$ cat config.mk
export PLATFORM = asap7
export DESIGN_NAME = bin2bcd_seq
export DESIGN_NICKNAME = d
export VERILOG_FILES = /design/src/rtl/bin2bcd_seq.sv
export SDC_FILE = /design/constraint.sdc
export NUM_CORES = 1
export LEC_CHECK = 0
export BUFFER_PORTS_ARGS = -buffer_cell BUFx2_ASAP7_75t_R
export CAP_MARGIN = 20
export CORE_ASPECT_RATIO = 0.5
export CORE_UTILIZATION = 30
export CORNER = BC
export CTS_CLUSTER_SIZE = 14
export DETAILED_ROUTE_END_ITERATION = 10
export MAX_ROUTING_LAYER = M5
export PLACE_DENSITY = 0.56
export SYNTH_ARGS = -nofsm -noshare
export SYNTH_HDL_FRONTEND = slang
export SYNTH_SLANG_ARGS = --single-unit
export TNS_END_PERCENT = 20
$ cat constraint.sdc
# times in ps, capacitances in fF
create_clock -name clk_i -period 260 [get_ports clk_i]
set_clock_uncertainty 10 [all_clocks]
set_input_delay 52 -clock clk_i [delete_from_list [all_inputs] [get_ports clk_i]]
set_output_delay 52 -clock clk_i [all_outputs]
set_load 0.5 [all_outputs]
$ cat src/rtl/bin2bcd_seq.sv
// Sequential double-dabble binary-to-BCD converter, one input bit per clock.
// Optional leading-zero blanking is built when BIN2BCD_BLANK_EN is defined.
module bin2bcd_seq #(
  parameter int unsigned WIDTH  = 16,
  parameter int unsigned DIGITS = 5
) (
  input  logic                  clk_i,
  input  logic                  rst_ni,
  input  logic                  start_i,
  input  logic [WIDTH-1:0]      bin_i,
  output logic                  busy_o,
  output logic                  done_o,
  output logic [4*DIGITS-1:0]   bcd_o,
  output logic                  ovf_o,
  output logic [DIGITS-1:0]     blank_o
);

  localparam int unsigned BcdW = 4 * DIGITS;
  localparam int unsigned CntW = $clog2(WIDTH);

  typedef enum logic [1:0] {StIdle, StShift, StDone} state_e;

  state_e            state_q, state_d;
  logic [WIDTH-1:0]  shift_q, shift_d, shift_sh;
  logic [BcdW-1:0]   dig_q, dig_d, dig_adj, dig_sh;
  logic [CntW-1:0]   cnt_q, cnt_d;
  logic              sovf_q, sovf_d;
  logic [BcdW-1:0]   bcd_q, bcd_d;
  logic              ovf_q, ovf_d;
  logic              busy_q, done_q;
  logic              top_out;
  logic              load;
  logic              finish;

  // One shared add-3 stage per digit, followed by the 1-bit shift.
  always_comb begin
    dig_adj = dig_q;
    for (int i = 0; i < DIGITS; i++) begin
      if (dig_q[4*i +: 4] >= 4'd5) begin
        dig_adj[4*i +: 4] = dig_q[4*i +: 4] + 4'd3;
      end
    end
    top_out            = dig_adj[BcdW-1];
    {dig_sh, shift_sh} = {dig_adj[BcdW-2:0], shift_q, 1'b0};
  end

  always_comb begin
    state_d = state_q;
    shift_d = shift_q;
    dig_d   = dig_q;
    cnt_d   = cnt_q;
    sovf_d  = sovf_q;
    bcd_d   = bcd_q;
    ovf_d   = ovf_q;
    load    = 1'b0;
    finish  = 1'b0;
    case (state_q)
      StIdle: begin
        if (start_i) load = 1'b1;
      end
      StShift: begin
        shift_d = shift_sh;
        dig_d   = dig_sh;
        sovf_d  = sovf_q | top_out;
        if (cnt_q == '0) begin
          // Result is registered on the last shift so it is visible during DONE.
          finish  = 1'b1;
          state_d = StDone;
          bcd_d   = dig_sh;
          ovf_d   = sovf_q | top_out;
        end else begin
          cnt_d = cnt_q - 1'b1;
        end
      end
      StDone: begin
        if (start_i) load = 1'b1;
        else         state_d = StIdle;
      end
      default: state_d = StIdle;
    endcase
    if (load) begin
      state_d = StShift;
      shift_d = bin_i;
      dig_d   = '0;
      cnt_d   = CntW'(WIDTH - 1);
      sovf_d  = 1'b0;
    end
  end

  always_ff @(posedge clk_i or negedge rst_ni) begin
    if (!rst_ni) begin
      state_q <= StIdle;
      shift_q <= '0;
      dig_q   <= '0;
      cnt_q   <= '0;
      sovf_q  <= 1'b0;
      bcd_q   <= '0;
      ovf_q   <= 1'b0;
      busy_q  <= 1'b0;
      done_q  <= 1'b0;
    end else begin
      state_q <= state_d;
      shift_q <= shift_d;
      dig_q   <= dig_d;
      cnt_q   <= cnt_d;
      sovf_q  <= sovf_d;
      bcd_q   <= bcd_d;
      ovf_q   <= ovf_d;
      busy_q  <= (state_d == StShift);
      done_q  <= (state_d == StDone);
    end
  end

  assign busy_o = busy_q;
  assign done_o = done_q;
  assign bcd_o  = bcd_q;
  assign ovf_o  = ovf_q;

`ifdef BIN2BCD_BLANK_EN
  localparam logic [DIGITS-1:0] BlankRst = {DIGITS{1'b1}} ^ DIGITS'(1);

  logic [DIGITS-1:0] blank_q, blank_d;
  logic              seen;

  // Scan from the top digit down; digit 0 is never blanked.
  always_comb begin
    blank_d = blank_q;
    seen    = 1'b0;
    if (finish) begin
      blank_d = '0;
      for (int i = DIGITS - 1; i >= 1; i--) begin
        seen       = seen | (|dig_sh[4*i +: 4]);
        blank_d[i] = ~seen;
      end
    end
  end

  always_ff @(posedge clk_i or negedge rst_ni) begin
    if (!rst_ni) blank_q <= BlankRst;
    else         blank_q <= blank_d;
  end

  assign blank_o = blank_q;
`else
  assign blank_o = '0;
`endif

endmodule

==> flow_metrics.py, run 1 <==
metrics = {
    "power": {
        "p_clk_frac": 0.164,
        "peakVddDrop_uv": 5560,
        "seq_power_share": 0.379,
        "leakagePower_nw": 24.9,
        "combPwrFrac": 0.456,
        "powerDensity_mw_per_mm2": 36500,
        "p_sw_frac": 0.369,
        "power.switching_mw": 0.760,
        "intPower_mw": 1.30,
        "p_total_mw": 2.06,
    },
    "grt": {
        "grt_pass1_wl_um": 1480,
        "grt-ovfl-total": 0,
        "grt_usage": 0.0694,
        "grt_max_degree": 64,
        "grt_pass1_vias": 2968,
    },
    "routing": {
        "drc": 0,
        "drtAntennaViolNets": 0,
        "wl_per_cell_um": 1.84,
        "firstDrtPassIters": 4,
        "viasPerCell": 6.52,
        "vias": 3247,
        "drt_iter0_drc": 102,
        "routed_wirelength_um": 914,
    },
    "timing": {
        "period_minus_slack_ps": 248,
        "worstMarginPinSlew_ps": 118,
        "period_share": 0.956,
        "report.final.slew_viol_count": 0,
        "setup-violations-final": 0,
        "relSlewSlack": 0.630,
        "rsz0062_at_grt": "no",
        "hold_viol": 0,
        "fmax_ghz": 4.02,
        "fin_setup_tns_ps": 0,
    },
    "worst_setup_path": {
        "worstSetupEndpointType": "output pin",
        "crit_path_max_fanout": 17,
        "cp.required_ps": 198,
        "critPathArrivalTime_ps": 186,
        "crit_type": "flop to output pin",
        "critPathLaunchType": "flop",
    },
    "synth": {
        "synthFlopType": "DFFASRHQNx1",
        "synth_warnings": 1,
        "synth_top_area_frac": 0.508,
        "avgSynthCellArea_um2": 0.147,
        "ys_seq_area_frac": 0.508,
        "ys_seq_elements": 64,
        "synthArstFlopShare": 1.00,
        "netlist_area_um2": 47.8,
        "synth_cell_types": 31,
        "yosys-top-cells-area": "DFFASRHQNx1 51%, AO21x1 7.7%, AO32x1 5.4%",
        "synth_cells": 326,
        "synth_area_leader_cell": "DFFASRHQNx1",
    },
    "placement": {
        "place.gp.congestion": 0.585,
        "io_buffers": 41,
        "placed_area_um2": 54.1,
        "dp_hpwl_um": 638,
    },
    "finish": {
        "num-fill-cells": 752,
        "final_nets": 448,
        "post_route_cells_drive_above_1_share": 0.258,
        "syn_to_final_growth_pct": 17.9,
        "final_cell_mix": "64 x DFFASRHQNx1, 64 x TIEHIx1, 53 x INVx1",
        "finish.instance_area_um2": 56.3,
        "antenna_cells": 0,
    },
    "floorplanning": {
        "pin_count": 47,
        "core_area_um2": 153,
        "die_x_um": 19.8,
        "initial_core_util": 0.311,
        "rows": 32,
        "fp.dieArea_um2": 217,
        "die_h_um": 10.9,
    },
    "clock_tree": {
        "max-clock-path-buffers": 2,
        "root_buffer": "BUFx4",
        "clk_latency_ps": 46,
        "cts_tree": "done",
        "cts_sinks": 64,
        "postCtsSetupRepairBufs": 0,
        "cts_made_buffers": 9,
        "cts.clk_slew.worst_paths_ps": 17,
        "h-tree-depth": 3,
    },
    "hold_path": {
        "hp-class": "primary input to async pin",
    },
    "run_status": {
        "status": "completed",
    },
    "flow_run": {
        "cap_violations": 0,
    },
}
==> cell usage after synthesis, types with 2 or more instances <==
master,number
DFFASRHQNx1,64
OR3x1,7
AND3x1,8
BUFx3,3
OR2x2,2
OAI21x1,2
OAI22x1,12
BUFx2,18
BUFx4f,2
AOI21x1,13
OA211x2,8
XNOR2x2,5
AND2x2,12
NOR2x1,4
AO21x1,42
AND4x1,4
OA21x2,14
INVx1,53
AO32x1,22
NAND2x1,20
==> per-layer routing <==
layer / share of wire / GRT usage / wire length, um
M2: 0.43 / 0.128 / 394
M3: 0.44 / 0.0933 / 402
M4: 0.095 / 0.0245 / 87
M5: 0.033 / 0.0176 / 30
M6: 0 / - / 0
M7: 0 / - / 0
==> path summary, 6_finish.rpt <==
kind / from / endpoint / slack (ps) / cells after the start
worst min register to register: bcd_o[3]$_DFFE_PN0P_ / bcd_o[3]$_DFFE_PN0P_ / 29 / 1
max in group asynchronous: rst_ni / dig_q[8]$_DFFE_PN0P_ / 179 / 3
worst max register to register: state_q[0]$_DFF_PN0_ / dig_q[8]$_DFFE_PN0P_ / 57 / 5
worst max-delay path: state_q[0]$_DFF_PN0_ / busy_o / 12 / 3
min in group clk_i: bin_i[0] / shift_q[0]$_DFFE_PN0P_ / 10 / 2
worst min-delay path: rst_ni / bcd_o[0]$_DFFE_PN0P_ / 10 / 3
==> kinds of logic (layout without fill, tap and decap cells) <==
logic type,Yosys count,after routing,share of synthesized area
buffers and inverters,81,122,0.100
AOI/OAI and AO/OA,113,113,0.253
and+or+nand+nor,61,61,0.120
DFF,64,64,0.508
xor gates and xnor gates,5,5,0.0168
other,2,69,0.00183
==> power by group through the flow <==
stage / sequential (mW) / clock, mW / combinational, mW
5_1_grt: 0.794 / 0.355 / 0.992
4_1_cts: 0.781 / 0.342 / 0.948
2_1_floorplan: 0.735 / 0 / 0.850
3_3_place_gp: 0.791 / 0 / 0.942
6_report: 0.780 / 0.338 / 0.939
3_5_place_dp: 0.790 / 0 / 0.947
==> flip-flops by register name, summed over array words and instances, names as in the netlist <==
register	flops
bcd_o	20
cnt_q	4
dig_q	20
done_o	1
ovf_o	1
shift_q	16
sovf_q	1
state_q	1
==> layout make-up <==
cell class | instances | area [um^2] | share of cell area
Sequential cell | 64 | 24.3 | 0.431
Clock inverter | 2 | 0.190 | 0.00337
Clock buffer | 14 | 1.92 | 0.0342
Tie cell | 69 | 3.02 | 0.0536
Timing Repair Buffer | 50 | 3.86 | 0.0686
Multi-Input combinational cell | 179 | 18.6 | 0.331
Inverter | 56 | 2.58 | 0.0458
Tap cell | 64 | 1.87 | 0.0331
==> per-stage QoR <==
stage | hold slack, ps | std cells | utilization | worst slack, ps
floorplan | 25.1 | 393 | - | 89.1
global placement | 29.4 | 480 | 0.352 | 61.2
detailed placement | 29.6 | 480 | 0.352 | 58.7
CTS | 8.97 | 498 | 0.367 | 14.3
global route | 7.41 | 498 | 0.367 | 3.91
finish | 9.93 | 498 | 0.367 | 11.5
==> what timing repair did <==
action / 4_1_cts / 5_1_grt
hold buffers: 2 / 0
resized for setup: 0 / 0
endpoints found under the setup margin: 0 / 0
endpoints found under the hold margin: 1 / 0
==> critical path: stages, from the launching register on <==
cell and delay, ps:
DFFASRHQNx1 65, INVx4 23, BUFx3 26, BUFx2 19
Note: power is estimated with default switching activity, not from simulation.
==> run 2, diff against run 1 <==
- ABC_AREA: not set -> 1
==> flow_metrics.py, run 2 <==
metrics = {
    "floorplanning": {
        "initial_core_util": 0.306,
        "fp.dieArea_um2": 235,
        "die_h_um": 11.3,
        "die_x_um": 20.7,
        "rows": 34,
        "pin_count": 47,
        "core_area_um2": 171,
    },
    "timing": {
        "worst_slack_ps": 38.1,
        "setup-violations-final": 0,
        "period_share": 0.853,
        "worstMarginPinSlew_ps": 105,
        "report.final.slew_viol_count": 0,
        "fin_setup_tns_ps": 0,
        "rsz0062_at_grt": "no",
        "fmax_ghz": 4.51,
        "relSlewSlack": 0.673,
        "hold_viol": 0,
        "period_minus_slack_ps": 222,
    },
    "synth": {
        "synth_cells": 354,
        "synth_area_leader_cell": "DFFASRHQNx1",
        "ys_seq_area_frac": 0.463,
        "synthFlopType": "DFFASRHQNx1",
        "ys_seq_elements": 64,
        "netlist_area_um2": 52.4,
        "yosys-top-cells-area": "DFFASRHQNx1 46%, OAI21x1 12%, NAND2x1 8.4%",
        "yosysMostFrequentCell": "INVx1",
        "synth_cell_types": 28,
        "synth_warnings": 1,
        "synthArstFlopShare": 1.00,
        "ys_top_cells_by_count": "69 x INVx1, 64 x DFFASRHQNx1, 54 x OAI21x1, 50 x NAND2x1, 21 x AOI21x1",
        "synth_top_area_frac": 0.463,
        "avgSynthCellArea_um2": 0.148,
    },
    "grt": {
        "grt_pass1_wl_um": 1480,
        "grt_pass1_vias": 3041,
        "grt_usage": 0.0651,
        "grt-ovfl-total": 0,
        "grt_max_degree": 65,
    },
    "finish": {
        "post_route_cells_drive_above_1_share": 0.206,
        "final_common_cell": "INVx1",
        "final_cell_mix": "69 x INVx1, 64 x DFFASRHQNx1, 64 x TIEHIx1",
        "finish.instance_area_um2": 60.7,
        "final_nets": 479,
        "antenna_cells": 0,
        "syn_to_final_growth_pct": 15.9,
    },
    "worst_setup_path": {
        "crit_type": "flop to flop",
        "path_delay_family": "simple AND/OR/NAND/NOR gates",
        "critPathArrivalTime_ps": 244,
        "cp.required_ps": 282,
        "crit_buf_inv": 1,
        "cpPeakStageDelay_ps": 67,
        "worstPathCellList": "INVx3 -> NAND2x2 -> NOR3x2 -> NOR2x1 -> AOI21x1",
        "critPathLaunchType": "flop",
        "worstSetupEndpointType": "flop",
        "crit_path_max_fanout": 22,
        "cp_slowest_cell": "DFFASRHQNx1",
    },
    "routing": {
        "vias": 3156,
        "drt_iter0_drc": 65,
        "routed_wirelength_um": 900,
        "wl_per_cell_um": 1.69,
        "drc": 0,
        "viasPerCell": 5.92,
        "firstDrtPassIters": 3,
        "drtAntennaViolNets": 0,
    },
    "power": {
        "p_total_mw": 2.35,
        "leakagePower_nw": 26.9,
        "powerDensity_mw_per_mm2": 38700,
        "peakVddDrop_uv": 6970,
    },
    "clock_tree": {
        "max-clock-path-buffers": 2,
        "ctsHoldBuffers": 0,
        "cts_made_buffers": 9,
        "clk_latency_ps": 48,
        "postCtsSetupRepairBufs": 0,
        "root_buffer": "BUFx4",
        "cts_tree": "done",
        "cts.clk_slew.worst_paths_ps": 19,
        "h-tree-depth": 3,
        "ctsResizeCount": 0,
        "cts_sinks": 64,
    },
    "placement": {
        "placed_area_um2": 59.1,
        "dp_slack_ps": 43.1,
        "place.gp.congestion": 0.574,
        "io_buffers": 41,
        "dp_hpwl_um": 640,
    },
    "hold_path": {
        "hp-class": "primary input to flop",
    },
    "run_status": {
        "status": "completed",
    },
    "flow_run": {
        "cap_violations": 0,
    },
}
run 2: logic make-up (layout without fill, tap and decap cells):
| kind of cell | after synthesis | in the layout | share of synthesized area |
|---|---|---|---|
| xor+xnor | 16 | 16 | 0.0490 |
| other cells | 2 | 69 | 0.00167 |
| compound gates | 102 | 102 | 0.238 |
| buf+inv | 90 | 134 | 0.0964 |
| simple gates | 80 | 80 | 0.152 |
| flops | 64 | 64 | 0.463 |
run 2: layer usage:
| metal | routed length [um] | vias up | GRT usage |
|---|---|---|---|
| M4 | 52 | 36 | 0.0189 |
| M1 | - | 1245 | - |
| M6 | 0 | 0 | - |
| M5 | 36 | 0 | 0.0181 |
| M7 | 0 | - | - |
| M2 | 397 | 1765 | 0.113 |
| M3 | 413 | 110 | 0.0950 |
run 2: power breakdown:
group,leakage [nW],internal [mW],switching (mW)
combinational,18.4,0.518,0.777
clock,1.23,0.115,0.155
sequential,7.30,0.627,0.154
total,26.9,1.26,1.09
run 2: worst register-to-register path, delay by kind of cell, from the launching register on:
family,cells,stage delay [ps]
flops,1,67
compound gates,1,12
simple gates,3,103
buf+inv,1,15
run 2: layout make-up:
cell class | instances | area [um^2]
clock inverter | 6 | 0.525
clock buffer | 10 | 1.09
timing repair buffer | 47 | 3.69
tie | 69 | 3.02
sequential | 64 | 24.3
fill | 857 | 110
inverter | 71 | 3.15
tap | 68 | 1.98
multi-input combinational | 198 | 23.0
run 2: metrics by stage:
step                utilization  cells  hold WS [ps]
finish                    0.355    533          4.99
global route              0.355    533          1.80
CTS                       0.355    533          4.02
detailed placement        0.345    517          28.0
global placement          0.345    517          28.0
floorplan                     -    421          25.1
run 2: worst paths after layout:
check,startpoint,slack (ps),cells after the start,endpoint
worst min register to register,shift_q[9]$_DFFE_PN0P_,28,1,shift_q[9]$_DFFE_PN0P_
worst max-delay path,state_q[0]$_DFF_PN0_,38,5,bcd_o[9]$_DFFE_PN0P_
worst max register to register,state_q[0]$_DFF_PN0_,38,5,bcd_o[9]$_DFFE_PN0P_
min in group asynchronous,rst_ni,7,2,shift_q[8]$_DFFE_PN0P_
worst min-delay path,bin_i[4],5,3,shift_q[4]$_DFFE_PN0P_
max in group asynchronous,rst_ni,198,2,dig_q[5]$_DFFE_PN0P_
==> run 3, diff against run 2 <==
--- a/config.mk
+++ b/config.mk
@@ -15,5 +15,5 @@
 export DETAILED_ROUTE_END_ITERATION = 10
 export MAX_ROUTING_LAYER = M5
-export PLACE_DENSITY = 0.56
+export PLACE_DENSITY = 0.57
 export SYNTH_ARGS = -nofsm -noshare
 export SYNTH_HDL_FRONTEND = slang
==> constraint.sdc (replaced) <==
# times in ps, capacitances in fF
create_clock -name clk_i -period 200 [get_ports clk_i]
set_clock_uncertainty 10 [all_clocks]
set_input_delay 10 -clock clk_i [delete_from_list [all_inputs] [get_ports clk_i]]
set_output_delay 10 -clock clk_i [all_outputs]
set_load 0.5 [all_outputs]
==> flow_metrics.py, run 3 (synthesized netlist as in run 2, its figures left out) <==
metrics = {
    "run_status": {
        "status": "completed",
    },
    "routing": {
        "drt_iter0_drc": 47,
        "drc": 0,
        "drtAntennaViolNets": 0,
        "routed_wirelength_um": 950,
        "viasPerCell": 5.72,
        "vias": 3521,
        "wl_per_cell_um": 1.54,
        "firstDrtPassIters": 4,
    },
    "grt": {
        "grt_max_degree": 61,
        "grt_pass1_wl_um": 1590,
        "grt_pass1_vias": 3458,
        "grt_usage": 0.0695,
        "grt-ovfl-total": 0,
    },
    "placement": {
        "dp_hpwl_um": 663,
        "dp_slack_ps": 22.3,
        "placed_cells": 528,
        "place.gp.congestion": 0.578,
        "io_buffers": 41,
    },
    "floorplanning": {
        "core_area_um2": 171,
        "fp.dieArea_um2": 235,
        "die_x_um": 20.7,
        "die_h_um": 11.3,
        "rows": 34,
        "initial_core_util": 0.306,
        "pin_count": 47,
    },
    "finish": {
        "instances_no_fill": 616,
        "final_nets": 562,
        "syn_to_final_growth_pct": 28.4,
        "final_cell_mix": "113 x BUFx2, 69 x INVx1, 64 x DFFASRHQNx1, 64 x TIEHIx1, 54 x OAI21x1",
        "final_common_cell": "BUFx2",
        "antenna_cells": 0,
        "num-fill-cells": 849,
        "post_route_cells_drive_above_1_share": 0.327,
    },
    "clock_tree": {
        "root_buffer": "BUFx4",
        "cts_sinks": 64,
        "cts_tree": "done",
        "cts_made_buffers": 9,
        "ctsResizeCount": 0,
        "clk_latency_ps": 48,
        "cts.clk_slew.worst_paths_ps": 19,
        "postCtsSetupRepairBufs": 0,
        "h-tree-depth": 3,
        "max-clock-path-buffers": 2,
    },
    "timing": {
        "fmax_ghz": 5.09,
        "worst_slack_ps": 3.49,
        "setup-violations-final": 0,
        "hold_viol": 0,
        "period_minus_slack_ps": 197,
        "relSlewSlack": 0.345,
        "rsz0062_at_grt": "no",
        "period_share": 0.983,
        "fin_setup_tns_ps": 0,
        "worstMarginPinSlew_ps": 210,
        "report.final.slew_viol_count": 0,
    },
    "power": {
        "powerDensity_mw_per_mm2": 49200,
        "leakagePower_nw": 31.8,
        "p_total_mw": 3.31,
        "peakVddDrop_uv": 8760,
    },
    "worst_setup_path": {
        "cp-endpoint": "shift_q[2]$_DFFE_PN0P_",
        "cpPeakStageDelay_ps": 61,
        "critPathArrivalTime_ps": 220,
        "rrSetupSlack_ps": 3,
        "critPathLaunchType": "flop",
        "worstPathCellList": "BUFx3 -> NAND2x1 -> NAND2x2 -> BUFx6f -> OAI21x1 -> BUFx2",
        "cp_slowest_cell": "DFFASRHQNx1",
        "crit_type": "flop to flop",
        "r2r_end": "shift_q[2]$_DFFE_PN0P_",
        "cp.required_ps": 223,
        "crit_start": "state_q[0]$_DFF_PN0_",
        "worst_r2r_path_depth": 6,
        "worstSetupEndpointType": "flop",
        "crit_path_max_fanout": 10,
        "reg2reg_from": "state_q[0]$_DFF_PN0_",
    },
    "flow_run": {
        "cap_violations": 0,
    },
    "hold_path": {
        "hp-class": "primary input to async pin",
    },
}
==> run 3: cell types whose count changed in the layout (fill, tap and decap cells not counted), sizes merged <==
cell | before | now
BUF | 57 | 140
==> run 3: worst max-delay path: cells and delay by family, from the launching register on <==
| family | cells | cell delay (ps) |
|---|---|---|
| AND/OR/NAND/NOR | 2 | 37 |
| flip-flops | 1 | 61 |
| buffers and inverters | 3 | 61 |
| AO/OA/AOI/OAI | 1 | 10 |
==> run 3: what timing repair did <==
item,4_1_cts,5_1_grt
hold endpoints to repair,83,0
setup endpoints to repair,0,0
hold buffers,72,0
==> run 3: report_power, final <==
group          switching (mW)  internal, mW  total [mW]
sequential              0.190         0.816        1.01
clock                   0.200         0.148       0.349
combinational            1.08         0.865        1.95
==> run 3: metal layers <==
| metal | vias to the layer above | GRT usage | wire [um] |
|---|---|---|---|
| M4 | 40 | 0.0144 | 54 |
| M5 | 0 | 0.0190 | 36 |
| M2 | 1952 | 0.121 | 408 |
| M6 | 0 | - | 0 |
| M3 | 118 | 0.106 | 451 |
| M1 | 1411 | - | - |
| M7 | - | - | 0 |
==> run 3: cell type report <==
class                   instances  area [um^2]  share of cell area
tie cells                      69         3.02              0.0449
well taps                      68         1.98              0.0295
clock inverters                 6        0.525             0.00781
inverters                      71         3.15              0.0468
multi-input cells             198         23.0               0.342
clock buffers                  10         1.09              0.0163
flip-flops and latches         64         24.3               0.361
repair buffers                130         10.2               0.152
==> run 3: worst min-delay path by stage <==
stage	from	to
after CTS	rst_ni	shift_q[0]$_DFFE_PN0P_
after detailed placement	bin_i[10]	shift_q[10]$_DFFE_PN0P_
after floorplan	rst_ni	bcd_o[0]$_DFFE_PN0P_
after global placement	bin_i[10]	shift_q[10]$_DFFE_PN0P_
final	rst_ni	shift_q[2]$_DFFE_PN0P_
after global routing	rst_ni	shift_q[0]$_DFFE_PN0P_
==> run 3: stage by stage <==
| step | instance area (um^2) | utilization | hold WS (ps) |
|---|---|---|---|
| floorplan | 55.3 | - | -16.9 |
| global placement | 60.4 | 0.353 | 14.5 |
| detailed placement | 60.4 | 0.353 | 14.7 |
| CTS | 67.2 | 0.393 | 0.134 |
| global route | 67.2 | 0.393 | 1.57 |
| finish | 67.2 | 0.393 | 2.06 |
